**config.mk**
```make
export PLATFORM = asap7
export DESIGN_NAME = vga_scan_controller
export DESIGN_NICKNAME = d
export VERILOG_FILES = /design/src/rtl/vga_pkg.sv /design/src/rtl/vga_scan_counter.sv /design/src/rtl/vga_scan_controller.sv
export SDC_FILE = /design/constraint.sdc
export NUM_CORES = 1
export LEC_CHECK = 0
export ABC_AREA = 1
export BUFFER_PORTS_ARGS = -buffer_cell BUFx2_ASAP7_75t_R
export CAP_MARGIN = 20
export CELL_PAD_IN_SITES_DETAIL_PLACEMENT = 1
export CELL_PAD_IN_SITES_GLOBAL_PLACEMENT = 2
export CORE_MARGIN = 0.75
export CORE_UTILIZATION = 35
export CORNER = BC
export CTS_CLUSTER_SIZE = 25
export DETAILED_ROUTE_END_ITERATION = 8
export GPL_ROUTABILITY_DRIVEN = 0
export PLACE_DENSITY = 0.84
export SYNTH_ARGS = -nofsm -noshare
export SYNTH_HDL_FRONTEND = slang
export SYNTH_SLANG_ARGS = --single-unit
```
**constraint.sdc**
```tcl
# times in ps, capacitances in fF
create_clock -name clk -period 220 [get_ports clk]
set_clock_uncertainty 15 [all_clocks]
set_input_delay 11 -clock clk [delete_from_list [all_inputs] [get_ports clk]]
set_output_delay 11 -clock clk [all_outputs]
set_load 1 [all_outputs]
```
**src/rtl/vga_pkg.sv**
```systemverilog
// Shared types and default 640x480@60 timing for the VGA scan controller.
package vga_pkg;

  typedef enum logic [1:0] {
    IDLE,
    WAIT_VBLANK,
    UPDATING
  } upd_state_t;

  localparam int DEF_HPIXEL        = 640;
  localparam int DEF_H_FRONT_PORCH = 16;
  localparam int DEF_H_SYNC_PULSE  = 96;
  localparam int DEF_H_BACK_PORCH  = 48;
  localparam int DEF_VPIXEL        = 480;
  localparam int DEF_V_FRONT_PORCH = 10;
  localparam int DEF_V_SYNC_PULSE  = 2;
  localparam int DEF_V_BACK_PORCH  = 33;

endpackage

```
**src/rtl/vga_scan_counter.sv**
```systemverilog
// Horizontal/vertical scan counters with registered frame-start and
// vblank-start strobes, both high in the first clk of the new position.
module vga_scan_counter #(
  parameter logic [11:0] H_TOTAL = 12'd800,
  parameter logic [11:0] V_TOTAL = 12'd525,
  parameter logic [11:0] VPIXEL  = 12'd480
) (
  input  logic        clk,
  input  logic        rst,
  input  logic        pixel_en,
  output logic [11:0] hcount,
  output logic [11:0] vcount,
  output logic        frame_start,
  output logic        vblank_start
);

  logic h_last;
  logic v_last;

  assign h_last = (hcount == H_TOTAL - 12'd1);
  assign v_last = (vcount == V_TOTAL - 12'd1);

  // NOTE: sequential state uses non-blocking assignments so every register
  // samples the pre-edge values regardless of statement order.
  always_ff @(posedge clk) begin
    if (rst) begin
      hcount       <= '0;
      vcount       <= '0;
      frame_start  <= 1'b0;
      vblank_start <= 1'b0;
    end else begin
      // Strobes mark the tick that lands on (0,0) / (0,VPIXEL); they last
      // one clk even when pixel_en holds the counts for several clks.
      frame_start  <= pixel_en && h_last && v_last;
      vblank_start <= pixel_en && h_last && (vcount == VPIXEL - 12'd1);
      if (pixel_en) begin
        if (h_last) begin
          hcount <= '0;
          vcount <= v_last ? 12'd0 : vcount + 12'd1;
        end else begin
          hcount <= hcount + 12'd1;
        end
      end
    end
  end

endmodule

```
**src/rtl/vga_scan_controller.sv**
```systemverilog
// VGA timing generator with a once-per-frame update handshake that fires at
// the start of vertical blanking and flags updates that overrun a frame.
module vga_scan_controller
  import vga_pkg::*;
#(
  parameter int HPIXEL        = DEF_HPIXEL,
  parameter int H_FRONT_PORCH = DEF_H_FRONT_PORCH,
  parameter int H_SYNC_PULSE  = DEF_H_SYNC_PULSE,
  parameter int H_BACK_PORCH  = DEF_H_BACK_PORCH,
  parameter int VPIXEL        = DEF_VPIXEL,
  parameter int V_FRONT_PORCH = DEF_V_FRONT_PORCH,
  parameter int V_SYNC_PULSE  = DEF_V_SYNC_PULSE,
  parameter int V_BACK_PORCH  = DEF_V_BACK_PORCH,
  parameter int H_POLARITY    = 0,
  parameter int V_POLARITY    = 0
) (
  input  logic        clk,
  input  logic        rst,
  input  logic        pixel_en,
  input  logic        run,
  input  logic        upd_done,
  output logic [11:0] hCount,
  output logic [11:0] vCount,
  output logic        hSYNC,
  output logic        vSYNC,
  output logic        video_on,
  output logic        frame_start,
  output logic        upd_start,
  output logic        upd_busy,
  output logic        upd_overrun,
  output logic [15:0] gen_count
);

  localparam logic [11:0] H_TOTAL  = 12'(HPIXEL + H_FRONT_PORCH + H_SYNC_PULSE + H_BACK_PORCH);
  localparam logic [11:0] V_TOTAL  = 12'(VPIXEL + V_FRONT_PORCH + V_SYNC_PULSE + V_BACK_PORCH);
  localparam logic [11:0] H_ACTIVE = 12'(HPIXEL);
  localparam logic [11:0] V_ACTIVE = 12'(VPIXEL);
  localparam logic [11:0] H_SYNC_START = 12'(HPIXEL + H_FRONT_PORCH);
  localparam logic [11:0] H_SYNC_END   = 12'(HPIXEL + H_FRONT_PORCH + H_SYNC_PULSE);
  localparam logic [11:0] V_SYNC_START = 12'(VPIXEL + V_FRONT_PORCH);
  localparam logic [11:0] V_SYNC_END   = 12'(VPIXEL + V_FRONT_PORCH + V_SYNC_PULSE);
  localparam logic H_ACT_LVL = (H_POLARITY != 0);
  localparam logic V_ACT_LVL = (V_POLARITY != 0);

  logic       vblank_start;
  upd_state_t state;
  upd_state_t state_next;

  vga_scan_counter #(
    .H_TOTAL (H_TOTAL),
    .V_TOTAL (V_TOTAL),
    .VPIXEL  (V_ACTIVE)
  ) u_counter (
    .clk          (clk),
    .rst          (rst),
    .pixel_en     (pixel_en),
    .hcount       (hCount),
    .vcount       (vCount),
    .frame_start  (frame_start),
    .vblank_start (vblank_start)
  );

  assign hSYNC = (hCount >= H_SYNC_START && hCount < H_SYNC_END) ? H_ACT_LVL : ~H_ACT_LVL;
  assign vSYNC = (vCount >= V_SYNC_START && vCount < V_SYNC_END) ? V_ACT_LVL : ~V_ACT_LVL;
  assign video_on = (hCount < H_ACTIVE) && (vCount < V_ACTIVE);

  always_ff @(posedge clk) begin
    if (rst) state <= IDLE;
    else     state <= state_next;
  end

  // NOTE: every output of a combinational block gets a default first, so no
  // path through the case leaves it unassigned and infers a latch.
  always_comb begin
    state_next = state;
    upd_start  = 1'b0;
    case (state)
      IDLE:
        if (run) state_next = WAIT_VBLANK;
      WAIT_VBLANK:
        if (!run) begin
          state_next = IDLE;
        end else if (vblank_start) begin
          state_next = UPDATING;
          upd_start  = 1'b1;
        end
      UPDATING:
        if (upd_done) state_next = IDLE;
      default:
        state_next = IDLE;
    endcase
  end

  assign upd_busy = (state == UPDATING);

  // A completion in the same clk as the frame wrap counts as on time.
  always_ff @(posedge clk) begin
    if (rst) begin
      gen_count   <= '0;
      upd_overrun <= 1'b0;
    end else if (state == UPDATING) begin
      if (upd_done)         gen_count   <= gen_count + 16'd1;
      else if (frame_start) upd_overrun <= 1'b1;
    end
  end

endmodule

```
### Yosys cells after proc, flatten, opt, wreduce, memory -nomap -nowiden

Cells that the tools add are included.

| operators by class | value |
|---|---|
| add/sub/neg operators | 3 |
| order comparisons | 6 |
| reduce and logical (&&, ||, !) cells | 11 |
| mux-type cells | 12 |
| bitwise logic cells | 1 |
| equality and inequality tests | 8 |

Operators by type and width:

| kind | count |
|---|---|
| 12-bit by 1-bit adder with 12-bit output (second input constant) | 2 |
| 12-bit by 10-bit == test with 1-bit output (second input constant) | 2 |
| 12-bit by 10-bit less-than comparator with 1-bit output (second input constant) | 2 |
| 12-bit by 9-bit less-than comparator with 1-bit output (second input constant) | 2 |
| 12-bit 2-to-1 mux | 2 |
| 16-bit by 1-bit adder with 16-bit output (second input constant) | 1 |
| 12-bit by 9-bit == test with 1-bit output (second input constant) | 1 |
| 12-bit by 10-bit >= comparator with 1-bit output (second input constant) | 1 |
| 12-bit by 9-bit >= comparator with 1-bit output (second input constant) | 1 |
| 2-bit 2-to-1 mux | 4 |
| 1-bit logical AND | 6 |
| 2-bit one-hot mux with 3 select lines | 1 |
| 3-bit AND reduction | 2 |
| 1-bit 2-to-1 mux | 5 |
| 2-bit != test (second input constant) | 2 |
| 2-bit AND reduction | 2 |
| 3-bit by 2-bit != test with 1-bit output (second input constant) | 1 |
| 2-bit by 1-bit == test with 1-bit output (second input constant) | 1 |
| 2-bit == test (second input constant) | 1 |
| 2-bit logical NOT | 1 |
| 1-bit inverter | 1 |

| word-level totals | value |
|---|---|
| input port bits | 5 |
| logic and storage cells | 48 |
| register bits after elaboration | 45 |

### Logic depth before layout (Yosys ltp)

Gate-level depths: netlist of the first run.

| depth | value |
|---|---|
| word-level depth | 3 |
| depth in mapped cells | 8 |

### By module

From an unflattened synthesis of the first run, not the netlist that was laid out.

| unflattened totals | value |
|---|---|
| cell total of the unflattened synthesis | 346 |
| area total of the unflattened synthesis | 42.107 um^2 |

Modules (own cells, without submodules):

| module | times used | sequential area each (um^2) | cells each | area an instance (um^2) |
|---|---|---|---|---|
| vga_scan_counter | 1 | 7.582 | 194 | 24.436 |
| vga_scan_controller | 1 | 5.540 | 152 | 17.671 |

### Worst setup path before layout of the first run

OpenSTA, ideal clock, no wires.

| timing path | value |
|---|---|
| kind | flip-flop to flip-flop |
| from | register u_counter.hcount[1] |
| to | register u_counter.vcount[3] |
| cell stages (with the launch flop) | 9 |
| required time | 189.6 ps |
| period minus slack after synthesis | 194.3 ps |
| slack | 25.7 ps |
| library setup time | 15.4 ps |
| data arrival time | 163.9 ps |
| path through | DFFHQNx1 > NOR2x2 > AND2x4 > NAND2x2 > NOR2x2 > BUFx6f > AOI21x1 > OAI21x1 > NOR2x1 |

| between the ends | value |
|---|---|
| word-level cells in the longest chain between the ends | 2 |

RTL lines:

| item | RTL line | source |
|---|---|---|
| from (decl) | vga_scan_counter.sv:11 | `output logic [11:0] hcount,` |
| from (signal assigned) | vga_scan_counter.sv:41 | `hcount <= hcount + 12'd1;` |
| 12-bit by 10-bit == test with 1-bit output | vga_scan_counter.sv:20 | `assign h_last = (hcount == H_TOTAL - 12'd1);` |
| 2-bit AND reduction (no source line) | -- |  |
| to (signal assigned) | vga_scan_counter.sv:39 | `vcount <= v_last ? 12'd0 : vcount + 12'd1;` |
| to (decl) | vga_scan_counter.sv:12 | `output logic [11:0] vcount,` |

Every way passes these cells.
A chain may end at the register's enable or synchronous reset.

### Worst setup path in the final report of the first run

| timing path | value |
|---|---|
| from | register u_counter.hcount[3] |
| to | register u_counter.vcount[5] |

The elaborated chain is that of the path after synthesis.

==> run metrics, run 1 <==
I/O Buffers=51; Worst Setup Start Kind=register; Hold EP=u_counter.hcount[0]; sequential-to-total area share from yosys stat=35.59%; Critical Path Max Stage Delay=52 ps; Core Util, Final=43.33%; Arrival @ worst endpoint=225 ps; Worst R2R Setup Slack=15 ps; Leak=26.83 nW; CTS H-tree depth=2; Worst-Margin Slew=46.23 ps; R2R depth=7; Tmin final=205.4 ps; # diodes=0; GR peak layer=M2; post-synth cell types=29; Clock Sinks=45; M3 routed WL=334 um; outcome=completed; Req. time, crit path=240 ps; GR M2 Demand/Resource=14.62%; CP Capture Type=register; Avg WL per Cell=1.557 um; Ys Warns=1; Layout Nets=385; most frequent cells in the layout=68 x BUFx2, 57 x INVx1, 45 x NOR2x1, 45 x DFFHQNx1, 32 x NAND2x1; final hold viol count=0; Post-Synthesis Cells=310; DRT Wirelength=707 um; first-pass GRT wire length=1196 um; Core ar.=102.0 um^2; via count=2628; GRT M4 Usage=2.662%; routed vias/inst=5.789; Worst path most repeated cell=NOR2x2; vias in the first global route=2726; Detailed Routing Iterations Pass 1=3; Synth Register Bits=45; max-cap violation count=0; hold-critical path depth=5; Hold Startpoint=pixel_en; Synth Cell Area=36.87 um^2; worst r2r dst=u_counter.vcount[5]; Crit Path Category=reg2reg; Root Buffer=BUFx2; Std-Cell Rows=37; total grt overflow=0; Worst-Skew Late Latency=42 ps; FILL cells=718; Detail Placement HPWL=557 um; Area Growth Syn to Fin=19.81%; 1st-iter DRT viols=34; num ports=52; RSZ-0062 raised after global routing=no; drt drc=0; peak supply drop=3.317 mV; Cell Area, Placed=42.82 um^2; Final ANT Viol Nets=0; CP cell instances=NOR2x2 -> AND2x4 -> NAND2x2 -> NOR2x2 -> BUFx3 -> AND3x1 -> OA21x2; CTS Hold Buffers Added=11; # Post-CTS Setup Buffers=0; max-slew violations=0; setup TNS=0 ps; maximum clock frequency=4869 MHz; Die H=11.76 um; CP max FO=9; share of cells above drive strength 1=33.68%; CTS tree=built; commonest non-fill, non-tap cell in the layout=BUFx2; die width=11.76 um; Initial Util=36.16%; die area=138.4 um^2; Worst-path clk slew=30 ps; Power Dens Cells=10990 nW/um^2; Max-slew headroom=85.55%; WL M4=50 um; largest net degree at the start of global routing=16; M2 wire length=299 um; post_cts resized=0; CP max stage cell=DFFHQNx1; worst r2r src=u_counter.hcount[3]; Max clock buf depth=2; Tcrit/Tclk final=93.35%; syn_nets=315; Syn Area/Cell=0.1189 um^2; design area=44.18 um^2; Hold Path Class=in2reg; Tot GR Track Use=6.663%; M3 Resource Use GR=13.17%; final setup fails=0; TritonCTS Buffers=5
## Yosys cell counts
cell type | number | area (um^2)
INVx1 | 57 | 2.493
DFFHQNx1 | 45 | 13.12
NOR2x1 | 45 | 3.937
NAND2x1 | 32 | 2.799
AND2x2 | 21 | 1.837
AND3x1 | 19 | 1.662
OAI21x1 | 12 | 1.400
AOI21x1 | 11 | 1.283
AO21x1 | 10 | 0.8748
NAND3x1 | 8 | 1.283
OA21x2 | 8 | 0.8165
NOR2x2 | 5 | 0.7290
OA211x2 | 5 | 0.5832
INVx2 | 4 | 0.2333
NAND2x2 | 4 | 0.5832
NOR3x1 | 4 | 0.6415
BUFx2 | 3 | 0.2187
OR4x1 | 3 | 0.3062
AND2x4 | 2 | 0.2916
OR2x2 | 2 | 0.1750
OR5x1 | 2 | 0.2333
AND4x1 | 1 | 0.1021
AND5x1 | 1 | 0.1166
AOI211x1 | 1 | 0.1750
BUFx6f | 1 | 0.1458
NAND3x2 | 1 | 0.2916
NOR3x2 | 1 | 0.2916
OR3x1 | 1 | 0.08748
XOR2x2 | 1 | 0.1604
## registers in the layout, indices dropped and copies added, names as in the netlist
register	flops
u_counter.hcount	12
u_counter.vcount	12
gen_count	16
u_counter.frame_start	1
u_counter.vblank_start	1
state	2
upd_overrun	1
## where the power goes
group          total (W)  internal (W)  switching, W
sequential      0.000310      0.000308    0.00000211
combinational  0.0000277     0.0000118     0.0000159
clock           0.000148     0.0000476      0.000100
## worst max-delay path by stage
stage,startpoint,end,slack [ps]
6_report,u_counter.hcount[3],u_counter.vcount[5],15
5_1_grt,u_counter.hcount[4],hSYNC,4
2_1_floorplan,u_counter.hcount[1],u_counter.vcount[3],26
4_1_cts,u_counter.hcount[4],hSYNC,13
3_3_place_gp,u_counter.hcount[3],u_counter.vcount[5],16
3_5_place_dp,u_counter.hcount[0],u_counter.vcount[4],12
## layout make-up
cell class / instances / area, um^2 / share of cell area, %
repair buffers: 67 / 4.957 / 11.22
well taps: 74 / 2.158 / 4.884
clock buffers: 7 / 0.5540 / 1.254
flip-flops and latches: 45 / 13.12 / 29.70
inverters: 61 / 2.726 / 6.172
multi-input cells: 200 / 20.66 / 46.77
## critical path: cells and delay by family (launching register included)
family / cells / cell delay, ps
and+or+nand+nor: 5 / 88
buffers and inverters: 1 / 22
DFF: 1 / 52
AOI/OAI and AO/OA: 1 / 18
## per-layer routing
| metal | part of all wire, % | vias up |
|---|---|---|
| M7 | 0 | - |
| M6 | 0 | 0 |
| M5 | 3.3 | 0 |
| M4 | 7.1 | 26 |
| M3 | 47 | 96 |
| M2 | 42 | 1401 |
| M1 | - | 1105 |
## logic make-up after synthesis
group / synth area share, %
compound gates: 13.92
xor+xnor: 0.4350
buf+inv: 8.383
flops: 35.59
simple gates: 41.68
## per-stage QoR
| step | hold slack (ps) | setup WS (ps) | total power [W] | std cells |
|---|---|---|---|---|
| 6_report | 5.095 | 14.63 | 0.0004856 | 454 |
| 5_1_grt | 3.067 | 4.253 | 0.0005006 | 454 |
| 2_1_floorplan | 3.562 | 25.65 | 0.0003390 | 310 |
| 3_3_place_gp | 21.09 | 15.84 | 0.0003462 | 436 |
| 3_5_place_dp | 21.79 | 12.20 | 0.0003463 | 436 |
| 4_1_cts | 3.273 | 12.99 | 0.0004907 | 454 |
No activity file was read; power rests on OpenSTA's default activity.
==> inputs of run 2 (changes only) <==
CORE_UTILIZATION = 38   (was 35)
PLACE_DENSITY = 0.89   (was 0.84)
clock period = 270 ps   (was 220 ps; I/O delays follow)
==> run 2 against run 1 <==
Effect of this change: setup slack improved by 37 ps; highest routed layer unchanged; first-iteration DRC count increased by 71%; sequential power is 18% lower; largest cell class unchanged; design area shrank 0.13%.
==> run metrics, run 2 (synthesis gave the netlist of run 1 again) <==
GRT M4 Usage=2.668% (+0.0064 points); # diodes=0 (unchanged); Layout Nets=383 (-0.52%); via count=2626 (-0.076%); CP cell instances=NOR2x2 -> AND2x4 -> NAND2x2 -> NOR2x2 -> NAND2x1 -> NOR2x1 -> NOR2x1 -> NOR2x1; Tmin final=218.0 ps (+12.60 ps); Worst Setup Start Kind=register; largest net degree at the start of global routing=15 (-1); num ports=52 (unchanged); final setup fails=0 (unchanged); Arrival @ worst endpoint=243 ps (+18 ps); Largest regs=gen_count (16), u_counter.hcount (12), u_counter.vcount (12); setup TNS=0 ps (unchanged); worst r2r dst=u_counter.vcount[8]; CP max stage cell=DFFHQNx1; max FFs per register=16 (unchanged); die width=11.35 um (-3.5%); max-cap violation count=0 (unchanged); Max clock buf depth=2 (unchanged); peak supply drop=2.607 mV (-21%); share of cells above drive strength 1=33.51% (-0.17 points); Final ANT Viol Nets=0 (unchanged); GR M2 Demand/Resource=15.50% (+0.88 points); R2R depth=8 (+1); Worst-path clk slew=32 ps (+2 ps); TritonCTS Buffers=5 (unchanged); routed vias/inst=5.823 (+0.59%); Logic pwr share=5.3% (-0.4 points); drt drc=0 (unchanged); Std-Cell Rows=36 (-2.7%); outcome=completed; sequential power share=60.5% (-3.3 points); Crit Path Category=reg2reg; Clk pwr share=34.1% (+3.6 points); die area=128.8 um^2 (-6.9%); GR peak layer=M2; Root Buffer=BUFx2; Largest Register=gen_count; M3 Resource Use GR=14.21% (+1.0 points); total grt overflow=0 (unchanged); Initial Util=38.60% (+2.4 points); Hold Path Class=in2reg; Critical Path Max Stage Delay=57 ps (+5 ps); maximum clock frequency=4588 MHz (-5.8%); Tot GR Track Use=7.036% (+0.37 points); CTS tree=built; Worst-Margin Slew=52.34 ps (+6.110 ps); vias in the first global route=2677 (-1.8%); Hold Startpoint=pixel_en; Max-slew headroom=83.64% (-1.9 points); I/O Buffers=51 (unchanged); Die H=11.35 um (-3.5%); DRT Wirelength=704 um (-0.42%); RSZ-0062 raised after global routing=no; NetSw=0.0001024 W (-13%); Tcrit/Tclk final=80.73% (-13 points); Worst path most repeated cell=NOR2x1; Worst-Skew Late Latency=42 ps (about the same); Power Dens Cells=9469 nW/um^2 (-14%); first-pass GRT wire length=1159 um (-3.1%); hold slack=6.601 ps (+1.506 ps); Detail Placement HPWL=550.5 um (-1.2%); CP Capture Type=register; worst r2r src=u_counter.hcount[1]; hold-critical path depth=6 (+1); Worst R2R Setup Slack=52 ps (+37 ps); 1st-iter DRT viols=58 (+71%); most frequent cells in the layout=68 x BUFx2, 57 x INVx1, 45 x NOR2x1, 45 x DFFHQNx1, 32 x NAND2x1; Avg WL per Cell=1.561 um (+0.24%); Detailed Routing Iterations Pass 1=2 (-1); commonest non-fill, non-tap cell in the layout=BUFx2; Hold EP=u_counter.hcount[0]; Leak=26.69 nW (-0.54%); Req. time, crit path=296 ps (+55 ps); Area Growth Syn to Fin=19.65%; CTS H-tree depth=2 (unchanged); Core ar.=95.53 um^2 (-6.3%); final hold viol count=0 (unchanged); cell-internal power=0.0003153 W (-14%); Sw Ratio=24.52% (+0.16 points); Clock Sinks=45 (unchanged); max-slew violations=0 (unchanged); CP max FO=14 (+5)
[run 2: changes by cell type in the layout (fill, tap and decap cells not counted)]
cell,previous run,this run
BUFx12,0,1
INVx3,0,2
BUFx3,5,2
BUFx4f,1,0
[run 2: worst max-delay path: cells and delay by family, from the launching register on]
kind,cells,cell delay (ps)
flops,1,57
simple gates,8,139
[run 2: cell type report]
class                           instances  area, um^2
Tap cell                               72       2.100
Inverter                               61       2.726
Fill cell                             673       51.41
Clock buffer                            6      0.5978
Multi-Input combinational cell        200       20.66
Timing Repair Buffer                   65       4.768
Clock inverter                          2      0.1458
Sequential cell                        45       13.12
[run 2: timing repair]
action,CTS,global route
setup buffers,0,0
resized for setup,0,0
hold buffers,11,1
endpoints found under the hold margin,14,1
[run 2: power by group through the flow]
stage	registers (W)	logic, W	clock network [W]
global placement	0.000263	0.0000185	0
detailed placement	0.000263	0.0000187	0
floorplan	0.000263	0.0000135	0
global route	0.000253	0.0000234	0.000153
CTS	0.000253	0.0000221	0.000146
finish	0.000253	0.0000222	0.000143
[run 2: worst max path at each step]
stage               slack [ps]             endpoint                 from
global placement            57  u_counter.vcount[8]  u_counter.hcount[1]
detailed placement          52  u_counter.vcount[8]  u_counter.hcount[1]
floorplan                   76  u_counter.vcount[3]  u_counter.hcount[1]
finish                      52  u_counter.vcount[8]  u_counter.hcount[1]
CTS                         54  u_counter.vcount[8]  u_counter.hcount[1]
global route                44  u_counter.vcount[8]  u_counter.hcount[1]
[run 2: layer usage]
metal	part of all wire, %	wire, um	vias to the layer above
M7	0	0	-
M6	0	0	0
M5	2.4	17	0
M4	7.7	54	24
M3	47	329	99
M2	43	302	1401
M1	-	-	1102
[run 2: through the flow]
| step | utilization, % | power [W] | setup WS [ps] | cells | area, um^2 |
|---|---|---|---|---|---|
| floorplan | - | 0.0002762 | 75.65 | 310 | 36.87 |
| CTS | 46.11 | 0.0004212 | 53.80 | 450 | 44.05 |
| global route | 46.18 | 0.0004300 | 43.74 | 451 | 44.12 |
| detailed placement | 44.49 | 0.0002816 | 51.90 | 431 | 42.50 |
| global placement | 44.49 | 0.0002813 | 57.47 | 431 | 42.50 |
| finish | 46.18 | 0.0004178 | 52.03 | 451 | 44.12 |
==> inputs of run 3 (changes only) <==
CORE_UTILIZATION = 32   (was 38)
PLACE_DENSITY = 0.81   (was 0.89)
clock period = 200 ps   (was 270 ps; I/O delays follow)
==> run 3 against run 2 <==
Effect of this change: largest power group unchanged; wire length rose by 8.4%; first-iteration DRC count fell by 29%; highest routed layer unchanged; flip-flop and latch count did not move; the run now ends with negative setup slack unresolved.
==> run metrics, run 3 (synthesis gave the netlist of run 1 again) <==
largest net degree at the start of global routing=29 (+14); Critical Path Max Stage Delay=47 ps (-11 ps); Largest Register=gen_count; Tcrit/Tclk final=101.2%; peak supply drop=4.159 mV (+60%); Max-slew headroom=77.49% (-6.2 points); Largest regs=gen_count (16), u_counter.hcount (12), u_counter.vcount (12); Core Util, Final=41.63% (-4.6 points); via count=2763 (+5.2%); CP max FO=2 (-12); Req. time, crit path=175 ps (-120 ps); Power Dens Cells=12160 nW/um^2 (+28%); Tmin final=202.3 ps; CP cell instances=BUFx3 -> INVx2 -> OR4x1 -> OR3x1 -> BUFx3; Sw Ratio=23.90% (-0.62 points); Cell Area, Placed=44.40 um^2 (+4.5%); largest delay contributor family on the critical path=simple AND/OR/NAND/NOR gates; Arrival @ worst endpoint=177 ps (-66 ps); Root Buffer=BUFx4; Final ANT Viol Nets=0 (unchanged); Layout Nets=410 (+7.0%); Initial Util=32.75% (-5.8 points); final setup margin=-2.307 ps (-54.34 ps); Hold Path Class=in2reg; RSZ-0062 raised after global routing=yes; cell-internal power=0.0004336 W (+38%); Std-Cell Rows=39 (+8.3%); I/O Buffers=51 (unchanged); sequential power share=59.7% (-0.8 points); Max clock buf depth=2 (unchanged); CTS H-tree depth=2 (unchanged); Tot GR Track Use=6.423% (-0.61 points); Worst-Skew Late Latency=44 ps (+2 ps); Crit Path Category=reg2out; NetSw=0.0001362 W (+33%); outcome=finished with violations; Avg WL per Cell=1.576 um (+0.99%); final hold viol count=0 (unchanged); Die H=12.23 um (+7.8%); WP buf/inv=3 (+3); Worst-Margin Slew=72.03 ps (+19.69 ps); most frequent cells in the layout=59 x BUFx2, 55 x INVx1, 45 x NOR2x1; Worst path most repeated cell=BUFx3; max FFs per register=16 (unchanged); CP Capture Type=output port; maximum clock frequency=4943 MHz; Leak=30.87 nW (+16%); final setup fails=1 (+1); CP max stage cell=DFFHQNx1; TritonCTS Buffers=5 (unchanged); Worst-path clk slew=21 ps (-11 ps); design area=46.87 um^2 (+6.2%); drt drc=0 (unchanged); Logic pwr share=5.6% (+0.3 points); die area=149.7 um^2 (+16%); Detail Placement HPWL=606.5 um (+10%); 1st-iter DRT viols=41 (-29%); routed vias/inst=5.709 (-2.0%); vias in the first global route=2809 (+4.9%); CTS tree=built; max-slew violations=0 (unchanged); Area Growth Syn to Fin=27.12%; share of cells above drive strength 1=38.92% (+5.4 points); Clock Sinks=45 (unchanged); Core ar.=112.6 um^2 (+18%); total grt overflow=0 (unchanged); Clk pwr share=34.7% (+0.6 points); failing checks=negative setup slack; # diodes=0 (unchanged); num ports=52 (unchanged); Worst Setup Start Kind=register; first-pass GRT wire length=1260 um (+8.7%); hold slack=0.9668 ps (-5.634 ps); DRT Wirelength=763 um (+8.4%); die width=12.23 um (+7.8%); commonest non-fill, non-tap cell in the layout=BUFx2; max-cap violation count=0 (unchanged); Detailed Routing Iterations Pass 1=2 (unchanged)
-- run 3: path summary, 6_finish.rpt --
| kind | slack, ps | cells past startpoint | end | startpoint |
|---|---|---|---|---|
| max reg2reg | 9 | 8 | u_counter.vcount[3] | u_counter.hcount[10] |
| min | 1 | 5 | u_counter.hcount[1] | pixel_en |
| min reg2reg | 21 | 1 | gen_count[10] | gen_count[10] |
| max | -2 | 5 | hSYNC | u_counter.hcount[8] |
-- run 3: worst register-to-register path: stages (launching register included) --
cell      delay (ps)
DFFHQNx1          47
NAND2x2           16
NOR2x1            14
NAND2x2           14
NOR2x2            14
BUFx6f            19
AOI21x1           22
OAI21x1           14
NOR2x1             9
-- run 3: power by group through the flow --
stage | logic (W) | registers, W | clock network (W)
after detailed placement | 0.0000282 | 0.000354 | 0
final | 0.0000318 | 0.000340 | 0.000198
after floorplan | 0.0000182 | 0.000355 | 0
after global placement | 0.0000281 | 0.000354 | 0
after global routing | 0.0000337 | 0.000340 | 0.000210
after CTS | 0.0000323 | 0.000340 | 0.000200
-- run 3: final cells by class --
cell class	instances	area, um^2
Fill cell	768	65.71
Inverter	61	2.756
Tap cell	78	2.274
Timing Repair Buffer	92	7.261
Sequential cell	45	13.15
Multi-Input combinational cell	200	20.66
Clock buffer	7	0.6998
Clock inverter	1	0.07290
-- run 3: stage by stage --
stage / setup TNS [ps] / power, W / instances / worst slack [ps]
floorplan: 0 / 0.0003729 / 310 / 5.651
global placement: 0 / 0.0003821 / 456 / 11.73
CTS: -2.611 / 0.0005728 / 478 / -2.611
global route: -10.62 / 0.0005841 / 484 / -6.048
detailed placement: 0 / 0.0003823 / 456 / 8.285
finish: -2.307 / 0.0005698 / 484 / -2.307
-- run 3: per-layer routing --
layer	GRT usage, %	routed length, um	vias up
M1	-	-	1156
M2	14.99	328	1482
M3	12.80	363	101
M4	2.086	54	24
M5	1.330	16	0
M6	0	0	0
M7	0	0	-
-- run 3: repair_timing --
action                                 4_1_cts  5_1_grt
setup buffers                                4        6
pin swaps                                    3        4
setup endpoints to repair                    3        3
hold buffers                                10        0
gates cloned                                 0        0
resized for setup                            4        3
endpoints found under the hold margin       20        0
